[src/rtl/pipe_hazard_ctrl.sv]
// Sequencing, forwarding and write-back stall control for the 8-bit shift/move pipeline.
// Enables are decoded from State and the current hazard; forwarding selects are registered.
module pipe_hazard_ctrl #(
  parameter int unsigned REG_BITS    = 3,
  parameter int unsigned FILL_CYCLES = 2,
  parameter int unsigned CNT_BITS    = 8
) (
  input  logic                Clk,
  input  logic                Reset,
  input  logic                Hold_Req,
  input  logic                Cnt_Clr,
  input  logic [REG_BITS-1:0] ID_Rs1,
  input  logic                ID_Rs1_Vld,
  input  logic [REG_BITS-1:0] ID_Rs2,
  input  logic                ID_Rs2_Vld,
  input  logic                ID_EX_RegWrite,
  input  logic [REG_BITS-1:0] ID_EX_Write_Reg_Num,
  input  logic                ID_EX_SMCtrl,
  input  logic                EX_WB_RegWrite,
  input  logic [REG_BITS-1:0] EX_WB_Write_Reg_Num,
  output logic                PC_En,
  output logic                IF_ID_En,
  output logic                ID_EX_Bubble,
  output logic                WB_En,
  output logic [1:0]          FwdCtrlA,
  output logic [1:0]          FwdCtrlB,
  output logic [1:0]          State,
  output logic [CNT_BITS-1:0] Stall_Count
);

  localparam int unsigned FILL_W = 4;
  localparam logic [FILL_W-1:0] FILL_LAST = FILL_W'(FILL_CYCLES - 1);

  typedef enum logic [1:0] {
    S_IDLE = 2'b00,
    S_FILL = 2'b01,
    S_RUN  = 2'b10,
    S_HOLD = 2'b11
  } state_t;

  state_t            state_q;
  logic [FILL_W-1:0] fill_cnt_q;

  logic run;
  logic rs1_ex_match;
  logic rs2_ex_match;
  logic rs1_wb_haz;
  logic rs2_wb_haz;
  logic wb_stall;
  logic fwd_ok;
  logic [1:0] fwd_sel;
  logic [1:0] fwd_a_d;
  logic [1:0] fwd_b_d;

  assign State = state_q;

  // Hazard and forwarding decode; the newer EX producer shadows the WB producer
  always_comb begin
    run          = (state_q == S_RUN);
    rs1_ex_match = ID_Rs1_Vld && ID_EX_RegWrite && (ID_Rs1 == ID_EX_Write_Reg_Num);
    rs2_ex_match = ID_Rs2_Vld && ID_EX_RegWrite && (ID_Rs2 == ID_EX_Write_Reg_Num);
    rs1_wb_haz   = ID_Rs1_Vld && (ID_Rs1 == EX_WB_Write_Reg_Num) && !rs1_ex_match;
    rs2_wb_haz   = ID_Rs2_Vld && (ID_Rs2 == EX_WB_Write_Reg_Num) && !rs2_ex_match;
    wb_stall     = run && EX_WB_RegWrite && (rs1_wb_haz || rs2_wb_haz);
    fwd_ok       = run && !wb_stall;
    fwd_sel      = ID_EX_SMCtrl ? 2'b10 : 2'b11;
    fwd_a_d      = (fwd_ok && rs1_ex_match) ? fwd_sel : 2'b00;
    fwd_b_d      = (fwd_ok && rs2_ex_match) ? fwd_sel : 2'b00;
  end

  // Pipeline enable decode from state and hazard
  always_comb begin
    PC_En        = 1'b0;
    IF_ID_En     = 1'b0;
    ID_EX_Bubble = 1'b1;
    WB_En        = 1'b0;
    unique case (state_q)
      S_IDLE: ;
      S_FILL: begin
        PC_En    = 1'b1;
        IF_ID_En = 1'b1;
      end
      S_RUN: begin
        PC_En        = !wb_stall;
        IF_ID_En     = !wb_stall;
        ID_EX_Bubble = wb_stall;
        WB_En        = 1'b1;
      end
      S_HOLD: WB_En = 1'b1;
      default: ;
    endcase
  end

  // State machine, fill counter, forwarding registers and stall counter
  always_ff @(posedge Clk or posedge Reset) begin
    if (Reset) begin
      state_q     <= S_IDLE;
      fill_cnt_q  <= '0;
      FwdCtrlA    <= 2'b00;
      FwdCtrlB    <= 2'b00;
      Stall_Count <= '0;
    end else begin
      FwdCtrlA <= fwd_a_d;
      FwdCtrlB <= fwd_b_d;

      unique case (state_q)
        S_IDLE: begin
          fill_cnt_q <= '0;
          state_q    <= S_FILL;
        end
        S_FILL: begin
          if (fill_cnt_q == FILL_LAST) begin
            state_q <= S_RUN;
          end else begin
            fill_cnt_q <= fill_cnt_q + FILL_W'(1);
          end
        end
        S_RUN: begin
          if (Hold_Req) state_q <= S_HOLD;
        end
        S_HOLD: begin
          if (!Hold_Req) state_q <= S_RUN;
        end
        default: state_q <= S_IDLE;
      endcase

      if (Cnt_Clr) begin
        Stall_Count <= '0;
      end else if (((state_q == S_HOLD) || wb_stall) && !(&Stall_Count)) begin
        Stall_Count <= Stall_Count + CNT_BITS'(1);
      end
    end
  end

endmodule

[config.mk]
export PLATFORM = ihp-sg13g2
export DESIGN_NAME = pipe_hazard_ctrl
export DESIGN_NICKNAME = d
export VERILOG_FILES = /design/src/rtl/pipe_hazard_ctrl.sv
export SDC_FILE = /design/constraint.sdc
export NUM_CORES = 1
export LEC_CHECK = 0
export BUFFER_PORTS_ARGS = -buffer_cell sg13g2_buf_2
export CORE_AREA = 22 22 85 88
export CTS_BUF_LIST = sg13g2_buf_4 sg13g2_buf_8 sg13g2_buf_16
export DETAILED_ROUTE_END_ITERATION = 7
export DIE_AREA = 0 0 107 110
export GPL_TIMING_DRIVEN = 1
export PLACE_DENSITY = 0.89
export SLEW_MARGIN = 10
export SYNTH_ARGS = -nofsm -noshare
export SYNTH_HDL_FRONTEND = slang
export SYNTH_SLANG_ARGS = --single-unit
[constraint.sdc]
create_clock -name Clk -period 2.3 [get_ports Clk]
set_input_delay 0.345 -clock Clk [delete_from_list [all_inputs] [get_ports Clk]]
set_output_delay 0.345 -clock Clk [all_outputs]
set_load 0.02 [all_outputs]
==> results of run 1 <==
## power breakdown
group / internal [uW] / switching [uW]
combinational: 28.1 / 34.4
sequential: 423 / 4.20
clock: 82.4 / 71.1
## layout by cell type (no fill, tap or decap)
master / synthesis / final
sg13g2_and4_1: 3 / 3
sg13g2_nor2_1: 6 / 6
sg13g2_nor2b_1: 6 / 6
sg13g2_buf_2: 2 / 38
sg13g2_buf_4: 0 / 5
sg13g2_a22oi_1: 3 / 3
sg13g2_nand2_1: 7 / 7
sg13g2_nand3_1: 3 / 3
sg13g2_and2_1: 3 / 3
sg13g2_o21ai_1: 8 / 8
sg13g2_nand4_1: 3 / 3
sg13g2_mux2_1: 5 / 5
sg13g2_nor3_1: 11 / 11
sg13g2_nor4_1: 2 / 2
sg13g2_or2_1: 2 / 2
sg13g2_dfrbpq_1: 18 / 18
sg13g2_a21oi_1: 2 / 2
sg13g2_buf_1: 4 / 4
sg13g2_xnor2_1: 12 / 12
sg13g2_nand3b_1: 1 / 1
sg13g2_inv_1: 10 / 12
sg13g2_nand2b_1: 1 / 1
sg13g2_a21o_1: 4 / 4
sg13g2_a221oi_1: 2 / 2
sg13g2_or3_1: 1 / 1
## kinds of logic (layout without fill, tap and decap cells)
group,Yosys count,in the layout,synth area share [%]
compound gates,19,19,10.66
xor+xnor,12,12,9.143
buf+inv,16,59,5.334
flops,18,18,46.29
mux,5,5,4.762
simple gates,49,49,23.81
## per-layer routing
| layer | part of all wire, % | global-route usage [%] |
|---|---|---|
| Metal5 | 0 | 0 |
| Metal4 | 1.7 | 0 |
| Metal3 | 46 | 7.962 |
| Metal2 | 52 | 12.66 |
## cell type report
cell class                 instances  area, um2
fill                             223       1725
clock inverter                     2      10.89
inverter                          10      54.43
sequential                        18      881.8
clock buffer                       5      72.58
multi-input combinational         85      921.7
timing repair buffer              42      373.8
## final timing paths
kind                                  end              startpoint  slack [ns]  cells past startpoint
max in group asynchronous     FwdCtrlB[0]                   Reset        1.32                      4
max reg2reg                Stall_Count[2]                State[1]        1.16                      5
min in group asynchronous  Stall_Count[4]                   Reset        0.51                      2
max                              IF_ID_En  ID_EX_Write_Reg_Num[1]        0.51                      7
min                           FwdCtrlA[0]            ID_EX_SMCtrl        0.29                      2
min reg2reg                 fill_cnt_q[1]           fill_cnt_q[1]        0.34                      2
## registers in the layout, summed over array words and instances (netlist names)
name / count
Stall_Count: 8
fill_cnt_q: 4
FwdCtrlA: 2
FwdCtrlB: 2
State: 2
## through the flow
| step | setup WS (ns) | instance area [um2] | utilization (%) | instances | hold slack (ns) |
|---|---|---|---|---|---|
| 5_1_grt | 0.3979 | 2315 | 57.30 | 162 | 0.2786 |
| 2_1_floorplan | 0.6493 | 1905 | - | 119 | 0.2805 |
| 3_3_place_gp | 0.6291 | 2232 | 55.23 | 155 | 0.2984 |
| 6_report | 0.5070 | 2315 | 57.30 | 162 | 0.2929 |
| 3_5_place_dp | 0.5282 | 2232 | 55.23 | 155 | 0.3319 |
| 4_1_cts | 0.5272 | 2315 | 57.30 | 162 | 0.2856 |
## worst max-delay path, cell delays in order
cell and delay [ns]:
sg13g2_buf_2 0.07, sg13g2_xnor2_1 0.09, sg13g2_nand4_1 0.23, sg13g2_a22oi_1 0.16
sg13g2_o21ai_1 0.22, sg13g2_o21ai_1 0.19, sg13g2_buf_2 0.15
==> impl_metrics.toml, run 1 <==
[routing]
routed_wirelength_um = 4134
routed-wl-metal3_um = 1911
routed_wire_length_per_instance_um = 25.52
dr_wl_metal4_um = 70
drc_errors = 0
wl_metal2_um = 2153
via_count = 943
detail_route.first_pass.iterations = 4
postRouteAntennaNets = 0
avgViaCountPerCell = 5.821
drtIter0Drc = 77

[clock_tree]
cts_tree = "built"
clock_path_buffers = 2
cts.reportedPaths.clkPinSlew_ns = 0.04
cts.root.buffer_cell = "sg13g2_buf_4"
clock_sinks = 18
cts_buffers = 5
post_cts_resized = 0
postCtsSetupBuffers = 0
htree_levels = 2
insertion_delay_ns = 0.19
postCtsHoldBufs = 0

[logic_synthesis]
synthDistinctLibCells = 24
synth.most_common_cell = "sg13g2_dfrbpq_1"
synth_area_leader_cell = "sg13g2_dfrbpq_1"
synth.cells.most_frequent = "sg13g2_dfrbpq_1, sg13g2_xnor2_1, sg13g2_nor3_1"
syn-mean-instance-area_um2 = 16.01
synth_fp_nets = 140
sequential_to_total_area_share_from_yosys_stat_pct = 46.29
synth_ff_type = "sg13g2_dfrbpq_1"
post-synth-top-area-fraction_pct = 46.29
warnings_synthesis = 1
synth_area_leaders = "sg13g2_dfrbpq_1, sg13g2_xnor2_1, sg13g2_nor3_1, sg13g2_mux2_1, sg13g2_o21ai_1"
syn_inst = 119
ff_latch_count_synth = 18
syn-cell-area_mm2 = 0.001905

[timing]
report.final.slew_viol_count = 0
grt_setup_unrepaired = "no"
drv_fanout = 0
min_period_over_period_pct = 77.95
final.min_clock_period_ns = 1.793
slew_limit_headroom_pct = 82.09
worst_slew_pin_slew_ns = 0.4491
timing.fmax_ghz = 0.5577
finalClockSkew_ns = 0.005991
setup_viol_count_final = 0
final_hold_violations = 0
fin_setup_tns_ns = 0

[die]
die_height_um = 110
std_cell_rows = 17
floorplan.die_area_mm2 = 0.01177
floorplan.initialDensity_pct = 47.15
core_region_area_mm2 = 0.004041
io_pins = 39
die-width_um = 107
well_tap_count = 0

[critical_path]
worst-path-max-fanout = 8
worst-endpoint-arrival_ns = 1.45
cp.required_ns = 1.96
end_kind = "output port"
type_of_element_launching_the_critical_path = "primary input"
setup_crit_path_kind = "in -> out"

[global_route]
wire_length_of_the_first_global_routing_pass_um = 6213
global_route.usage.total_pct = 5.032
globalRoute.totalOverflow = 0
grt_antenna_before_repair = 0
first_global_vias = 949
maximum_number_of_pins_on_one_net_before_global_route_repair = 9

[placed_design]
globalplace.congestion = 0.6005
post-dp-hpwl_um = 3399
place.port_buffers = 38

[min_path]
hold_path_class = "in -> reg"

[layout]
fin_nets = 183
areaGrowthSynthToFinish_pct = 21.52
drive_gt1_share_pct = 26.54
n_antenna_cell = 0

[pwr]
max-vdd-ir-drop_uv = 6393
fin_total_pwr_uw = 642.9
leakagePower_uw = 0.1196
power.density_mw_per_mm2 = 277.7

[job]
maxCapViolCount = 0

[outcome]
outcome = "finished, final reports clean"
Note: power is estimated with default switching activity, not from simulation.
==> run 2: changes to the inputs <==
--- a/config.mk
+++ b/config.mk
@@ -6,12 +6,12 @@
 export NUM_CORES = 1
 export LEC_CHECK = 0
 export BUFFER_PORTS_ARGS = -buffer_cell sg13g2_buf_2
-export CORE_AREA = 22 22 85 88
+export CORE_MARGIN = 22
+export CORE_UTILIZATION = 46
 export CTS_BUF_LIST = sg13g2_buf_4 sg13g2_buf_8 sg13g2_buf_16
 export DETAILED_ROUTE_END_ITERATION = 7
-export DIE_AREA = 0 0 107 110
 export GPL_TIMING_DRIVEN = 1
-export PLACE_DENSITY = 0.89
+export PLACE_DENSITY = 0.88
 export SLEW_MARGIN = 10
 export SYNTH_ARGS = -nofsm -noshare
 export SYNTH_HDL_FRONTEND = slang
==> constraint.sdc (replaced) <==
create_clock -name Clk -period 1.5 [get_ports Clk]
set_input_delay 0.225 -clock Clk [delete_from_list [all_inputs] [get_ports Clk]]
set_output_delay 0.225 -clock Clk [all_outputs]
set_load 0.02 [all_outputs]
==> run 2 against run 1 <==
  * Final area is 0.94% higher
  * First-iteration DRC count is 6.5% higher
  * Power is 53% higher
  * Die area is 0.25% lower
  * Critical path depth stayed put
  * Clock power is 49% higher
  * Sequential power is 53% higher
==> impl_metrics.toml, run 2 (synthesis gave the netlist of run 1 again) <==
[placed_design]
post-place-cells = 158
post-dp-hpwl_um = 3161
place.port_buffers = 38
globalplace.congestion = 0.5916
dp_slack_ns = 0.1459
placed_cell_area_mm2 = 0.002253

[critical_path]
worst-endpoint-arrival_ns = 1.15
setup_crit_path_kind = "in -> out"
worst_path_largest_cell_delay_ns = 0.22
end_kind = "output port"
path_cells = "buf_2 -> xnor2_1 -> nand4_1 -> a22oi_1 -> o21ai_1 -> o21ai_1 -> buf_2"
type_of_element_launching_the_critical_path = "primary input"
cp.required_ns = 1.27
worst-path-max-fanout = 4
cp_top_family = "compound AO/OA/AOI/OAI gates"
worstPathBufferInverterCount = 2
cp_slowest_cell = "sg13g2_nand4_1"

[min_path]
hold_path_class = "in -> reg"

[timing]
finalClockSkew_ns = 0.001201
slew_limit_headroom_pct = 91.69
worst_slew_pin_slew_ns = 0.2084
final_critical_path_setup_slack_ns = 0.1285
final_hold_violations = 0
timing.fmax_ghz = 0.7291
setup_viol_count_final = 0
fin_setup_tns_ns = 0
drv_fanout = 0
final.min_clock_period_ns = 1.372
min_period_over_period_pct = 91.43
report.final.slew_viol_count = 0
grt_setup_unrepaired = "no"

[clock_tree]
cts.reportedPaths.clkPinSlew_ns = 0.04
insertion_delay_ns = 0.18
htree_levels = 2
post_cts_resized = 0
cts_tree = "built"
postCtsSetupBuffers = 0
clock_path_buffers = 2
clock_sinks = 18
cts.root.buffer_cell = "sg13g2_buf_4"
postCtsHoldBufs = 0
cts_buffers = 5

[die]
io_pins = 39
std_cell_rows = 16
die_height_um = 108.4
floorplan.die_area_mm2 = 0.01174
core_region_area_mm2 = 0.003861
well_tap_count = 0
die-width_um = 108.4
floorplan.initialDensity_pct = 49.34

[routing]
routed_wire_length_per_instance_um = 23.64
postRouteAntennaNets = 0
drc_errors = 0
avgViaCountPerCell = 5.982
via_count = 987
routed_wirelength_um = 3900
drtIter0Drc = 82
detail_route.first_pass.iterations = 4

[pwr]
power.density_mw_per_mm2 = 419.6
max-vdd-ir-drop_uv = 6226
leakagePower_uw = 0.1076

[layout]
fill_cells = 207
top_regs = "Stall_Count (8), fill_cnt_q (4)"
largest_register_ffs = 8
drive_gt1_share_pct = 26.06
layout_commonest_cell = "sg13g2_buf_2"
largest-register = "Stall_Count"
fin_nets = 186
most-common-layout-cells = "sg13g2_buf_2, sg13g2_dfrbpq_1, sg13g2_inv_1, sg13g2_xnor2_1, sg13g2_nor3_1"
post-route-cell-area_mm2 = 0.002337
areaGrowthSynthToFinish_pct = 22.67
n_antenna_cell = 0
final_cell_count_no_fill = 165

[global_route]
global_route.usage.total_pct = 4.742
globalRoute.totalOverflow = 0
grt_antenna_before_repair = 0
maximum_number_of_pins_on_one_net_before_global_route_repair = 9
wire_length_of_the_first_global_routing_pass_um = 6235
first_global_vias = 990

[outcome]
outcome = "finished, final reports clean"

[job]
maxCapViolCount = 0
-- run 2: through the flow --
step	power, uW	hold WS, ns	utilization (%)
floorplan	713.8	0.2805	-
global route	1016	0.1710	60.53
finish	980.7	0.1732	60.53
global placement	753.7	0.2992	58.36
CTS	988.9	0.1681	60.53
detailed placement	757.8	0.3072	58.36
-- run 2: path summary, 6_finish.rpt --
check	startpoint	to	slack (ns)	cells past startpoint
setup / recovery	ID_EX_Write_Reg_Num[1]	IF_ID_En	0.13	7
hold / removal	ID_EX_SMCtrl	FwdCtrlA[0]	0.17	2
setup reg to reg	State[1]	Stall_Count[5]	0.34	5
hold reg to reg	fill_cnt_q[1]	fill_cnt_q[1]	0.34	2
max in group asynchronous	Reset	Stall_Count[4]	0.88	3
min in group asynchronous	Reset	fill_cnt_q[2]	0.39	2
-- run 2: final cells by class --
cell class / count / area, um2 / area share, %
multi-input cells: 85 / 921.7 / 39.44
clock inverters: 2 / 10.89 / 0.4658
clock buffers: 5 / 72.58 / 3.106
inverters: 10 / 54.43 / 2.329
repair buffers: 45 / 395.5 / 16.93
flip-flops and latches: 18 / 881.8 / 37.73
-- run 2: worst reg2reg max path, stage by stage (launching register included) --
cell and delay, ns:
sg13g2_dfrbpq_1 0.27, sg13g2_inv_1 0.13, sg13g2_a21oi_1 0.10, sg13g2_nand2_1 0.17, sg13g2_nor3_1 0.18, sg13g2_mux2_1 0.19
-- run 2: where the power goes --
group / internal (uW) / total, uW / switching [uW]
Clock: 126 / 230 / 104
Sequential: 648 / 654 / 6.12
Combinational: 44.5 / 96.0 / 51.5
Total: 819 / 981 / 162
-- run 2: routing by layer --
layer / vias to the layer above / GRT usage [%] / wire length (um)
Metal2: 436 / 11.69 / 1841
Metal3: 36 / 7.761 / 1873
Metal1: 515 / - / -
Metal5: - / 0 / 0
Metal4: 0 / 0 / 185
==> run 3: changes to the inputs <==
--- a/config.mk
+++ b/config.mk
@@ -6,12 +6,15 @@
 export NUM_CORES = 1
 export LEC_CHECK = 0
 export BUFFER_PORTS_ARGS = -buffer_cell sg13g2_buf_2
+export CELL_PAD_IN_SITES_DETAIL_PLACEMENT = 0
+export CELL_PAD_IN_SITES_GLOBAL_PLACEMENT = 1
+export CORE_ASPECT_RATIO = 0.75
 export CORE_MARGIN = 22
-export CORE_UTILIZATION = 46
+export CORE_UTILIZATION = 35
 export CTS_BUF_LIST = sg13g2_buf_4 sg13g2_buf_8 sg13g2_buf_16
 export DETAILED_ROUTE_END_ITERATION = 7
 export GPL_TIMING_DRIVEN = 1
-export PLACE_DENSITY = 0.88
+export PLACE_DENSITY = 0.87
 export SLEW_MARGIN = 10
 export SYNTH_ARGS = -nofsm -noshare
 export SYNTH_HDL_FRONTEND = slang
==> run 3 against run 2 <==
  * Clock-buffer cell count unchanged
  * Global-route usage decreased by 0.47 points
  * Sequential share of layout area decreased by 0.23 points
  * Non-clock buffer count increased by 2
  * First-iteration DRC count decreased by 34%
  * Final cell count increased by 1.2%
  * Clock skew increased by 0.00097 ns
==> impl_metrics.toml, run 3 (synthesis gave the netlist of run 1 again) <==
[critical_path]
rr_worst_depth = 5
worst-path-max-fanout = 4
type_of_element_launching_the_critical_path = "primary input"
cp.required_ns = 1.27
end_kind = "output port"
worst-endpoint-arrival_ns = 1.11
setup_crit_path_kind = "in -> out"

[timing]
worst_slew_pin_slew_ns = 0.2535
report.final.slew_viol_count = 0
final_hold_violations = 0
timing.fmax_ghz = 0.7486
min_period_over_period_pct = 89.06
fin_setup_tns_ns = 0
slew_limit_headroom_pct = 89.89
holdWs_ns = 0.1710
final.min_clock_period_ns = 1.336
drv_fanout = 0
finalClockSkew_ns = 0.002168
grt_setup_unrepaired = "no"
setup_viol_count_final = 0

[routing]
postRouteAntennaNets = 0
via_count = 969
routed_wire_length_per_instance_um = 24.29
drtIter0Drc = 54
detail_route.first_pass.iterations = 4
drc_errors = 0
avgViaCountPerCell = 5.802
routed_wirelength_um = 4056

[global_route]
global_route.usage.total_pct = 4.274
globalRoute.totalOverflow = 0
wire_length_of_the_first_global_routing_pass_um = 6350
first_global_vias = 1008
maximum_number_of_pins_on_one_net_before_global_route_repair = 9
grt_antenna_before_repair = 0

[clock_tree]
cts.reportedPaths.clkPinSlew_ns = 0.04
insertion_delay_ns = 0.19
post_cts_resized = 0
postCtsSetupBuffers = 0
cts_tree = "built"
postCtsHoldBufs = 0
htree_levels = 2
cts_buffers = 5
clock_sinks = 18
clock_path_buffers = 2
cts.root.buffer_cell = "sg13g2_buf_4"

[die]
core_region_area_mm2 = 0.005138
well_tap_count = 0
die_height_um = 107.9
std_cell_rows = 16
io_pins = 39
floorplan.die_area_mm2 = 0.01394
die-width_um = 129.2
floorplan.initialDensity_pct = 37.08

[min_path]
hold_path_class = "in -> reg"
hold_path_depth = 2

[placed_design]
globalplace.congestion = 0.4773
post-place-cells = 160
post-dp-hpwl_um = 3338
place.port_buffers = 38

[pwr]
power.density_mw_per_mm2 = 420.3
fin_total_pwr_uw = 988.3
leakagePower_uw = 0.1822
max-vdd-ir-drop_uv = 2302

[layout]
largest-register = "Stall_Count"
largest_register_ffs = 8
top_regs = "Stall_Count (8), fill_cnt_q (4)"
final_core_util_pct = 45.76
most-common-layout-cells = "sg13g2_buf_2, sg13g2_dfrbpq_1, sg13g2_inv_1, sg13g2_xnor2_1, sg13g2_nor3_1"
areaGrowthSynthToFinish_pct = 23.43
register_area_um2 = 881.8
final_cell_count_no_fill = 167
drive_gt1_share_pct = 25.75
layout_commonest_cell = "sg13g2_buf_2"
fin_nets = 188
multi_input_area_um2 = 921.7
n_antenna_cell = 0
fill_cells = 323

[outcome]
outcome = "finished, final reports clean"

[job]
maxCapViolCount = 0
==> run 3: layout make-up <==
cell class,instances,area share [%]
Inverter,10,2.315
Clock buffer,5,3.086
Sequential cell,18,37.50
Timing Repair Buffer,47,17.44
Clock inverter,2,0.4630
Multi-Input combinational cell,85,39.20
==> run 3: report_power, final <==
part	internal, uW	total, uW	switching [uW]
clock network	126	236	109
logic	45.2	98.2	53.0
registers	648	655	6.50
==> run 3: final timing paths <==
check                                    from              to  slack [ns]
worst max-delay path                ID_Rs2[0]           PC_En        0.16
worst max register to register       State[0]  Stall_Count[4]        0.38
min in group asynchronous               Reset        State[0]        0.37
max in group asynchronous               Reset  Stall_Count[3]        0.81
worst min-delay path             ID_EX_SMCtrl     FwdCtrlB[0]        0.17
worst min register to register  fill_cnt_q[1]   fill_cnt_q[1]        0.32
==> run 3: worst max-delay path: stages <==
cell            delay, ns
sg13g2_buf_2         0.07
sg13g2_xnor2_1       0.09
sg13g2_and4_1        0.19
sg13g2_a22oi_1       0.09
sg13g2_o21ai_1       0.19
sg13g2_o21ai_1       0.13
sg13g2_buf_2         0.12
==> run 3: metal layers <==
layer   global-route usage, %  wire length, um  up-vias
Metal3                  6.242             1719       16
Metal2                  11.59             2286      431
Metal1                      -                -      522
Metal5                      0                0        -
Metal4                      0               50        0
==> run 3: metrics by stage <==
step,setup slack [ns],instance area [um2]
2_1_floorplan,0.08929,1905
3_3_place_gp,0.1832,2268
3_5_place_dp,0.1766,2268
4_1_cts,0.1711,2351
5_1_grt,0.06950,2351
6_report,0.1641,2351
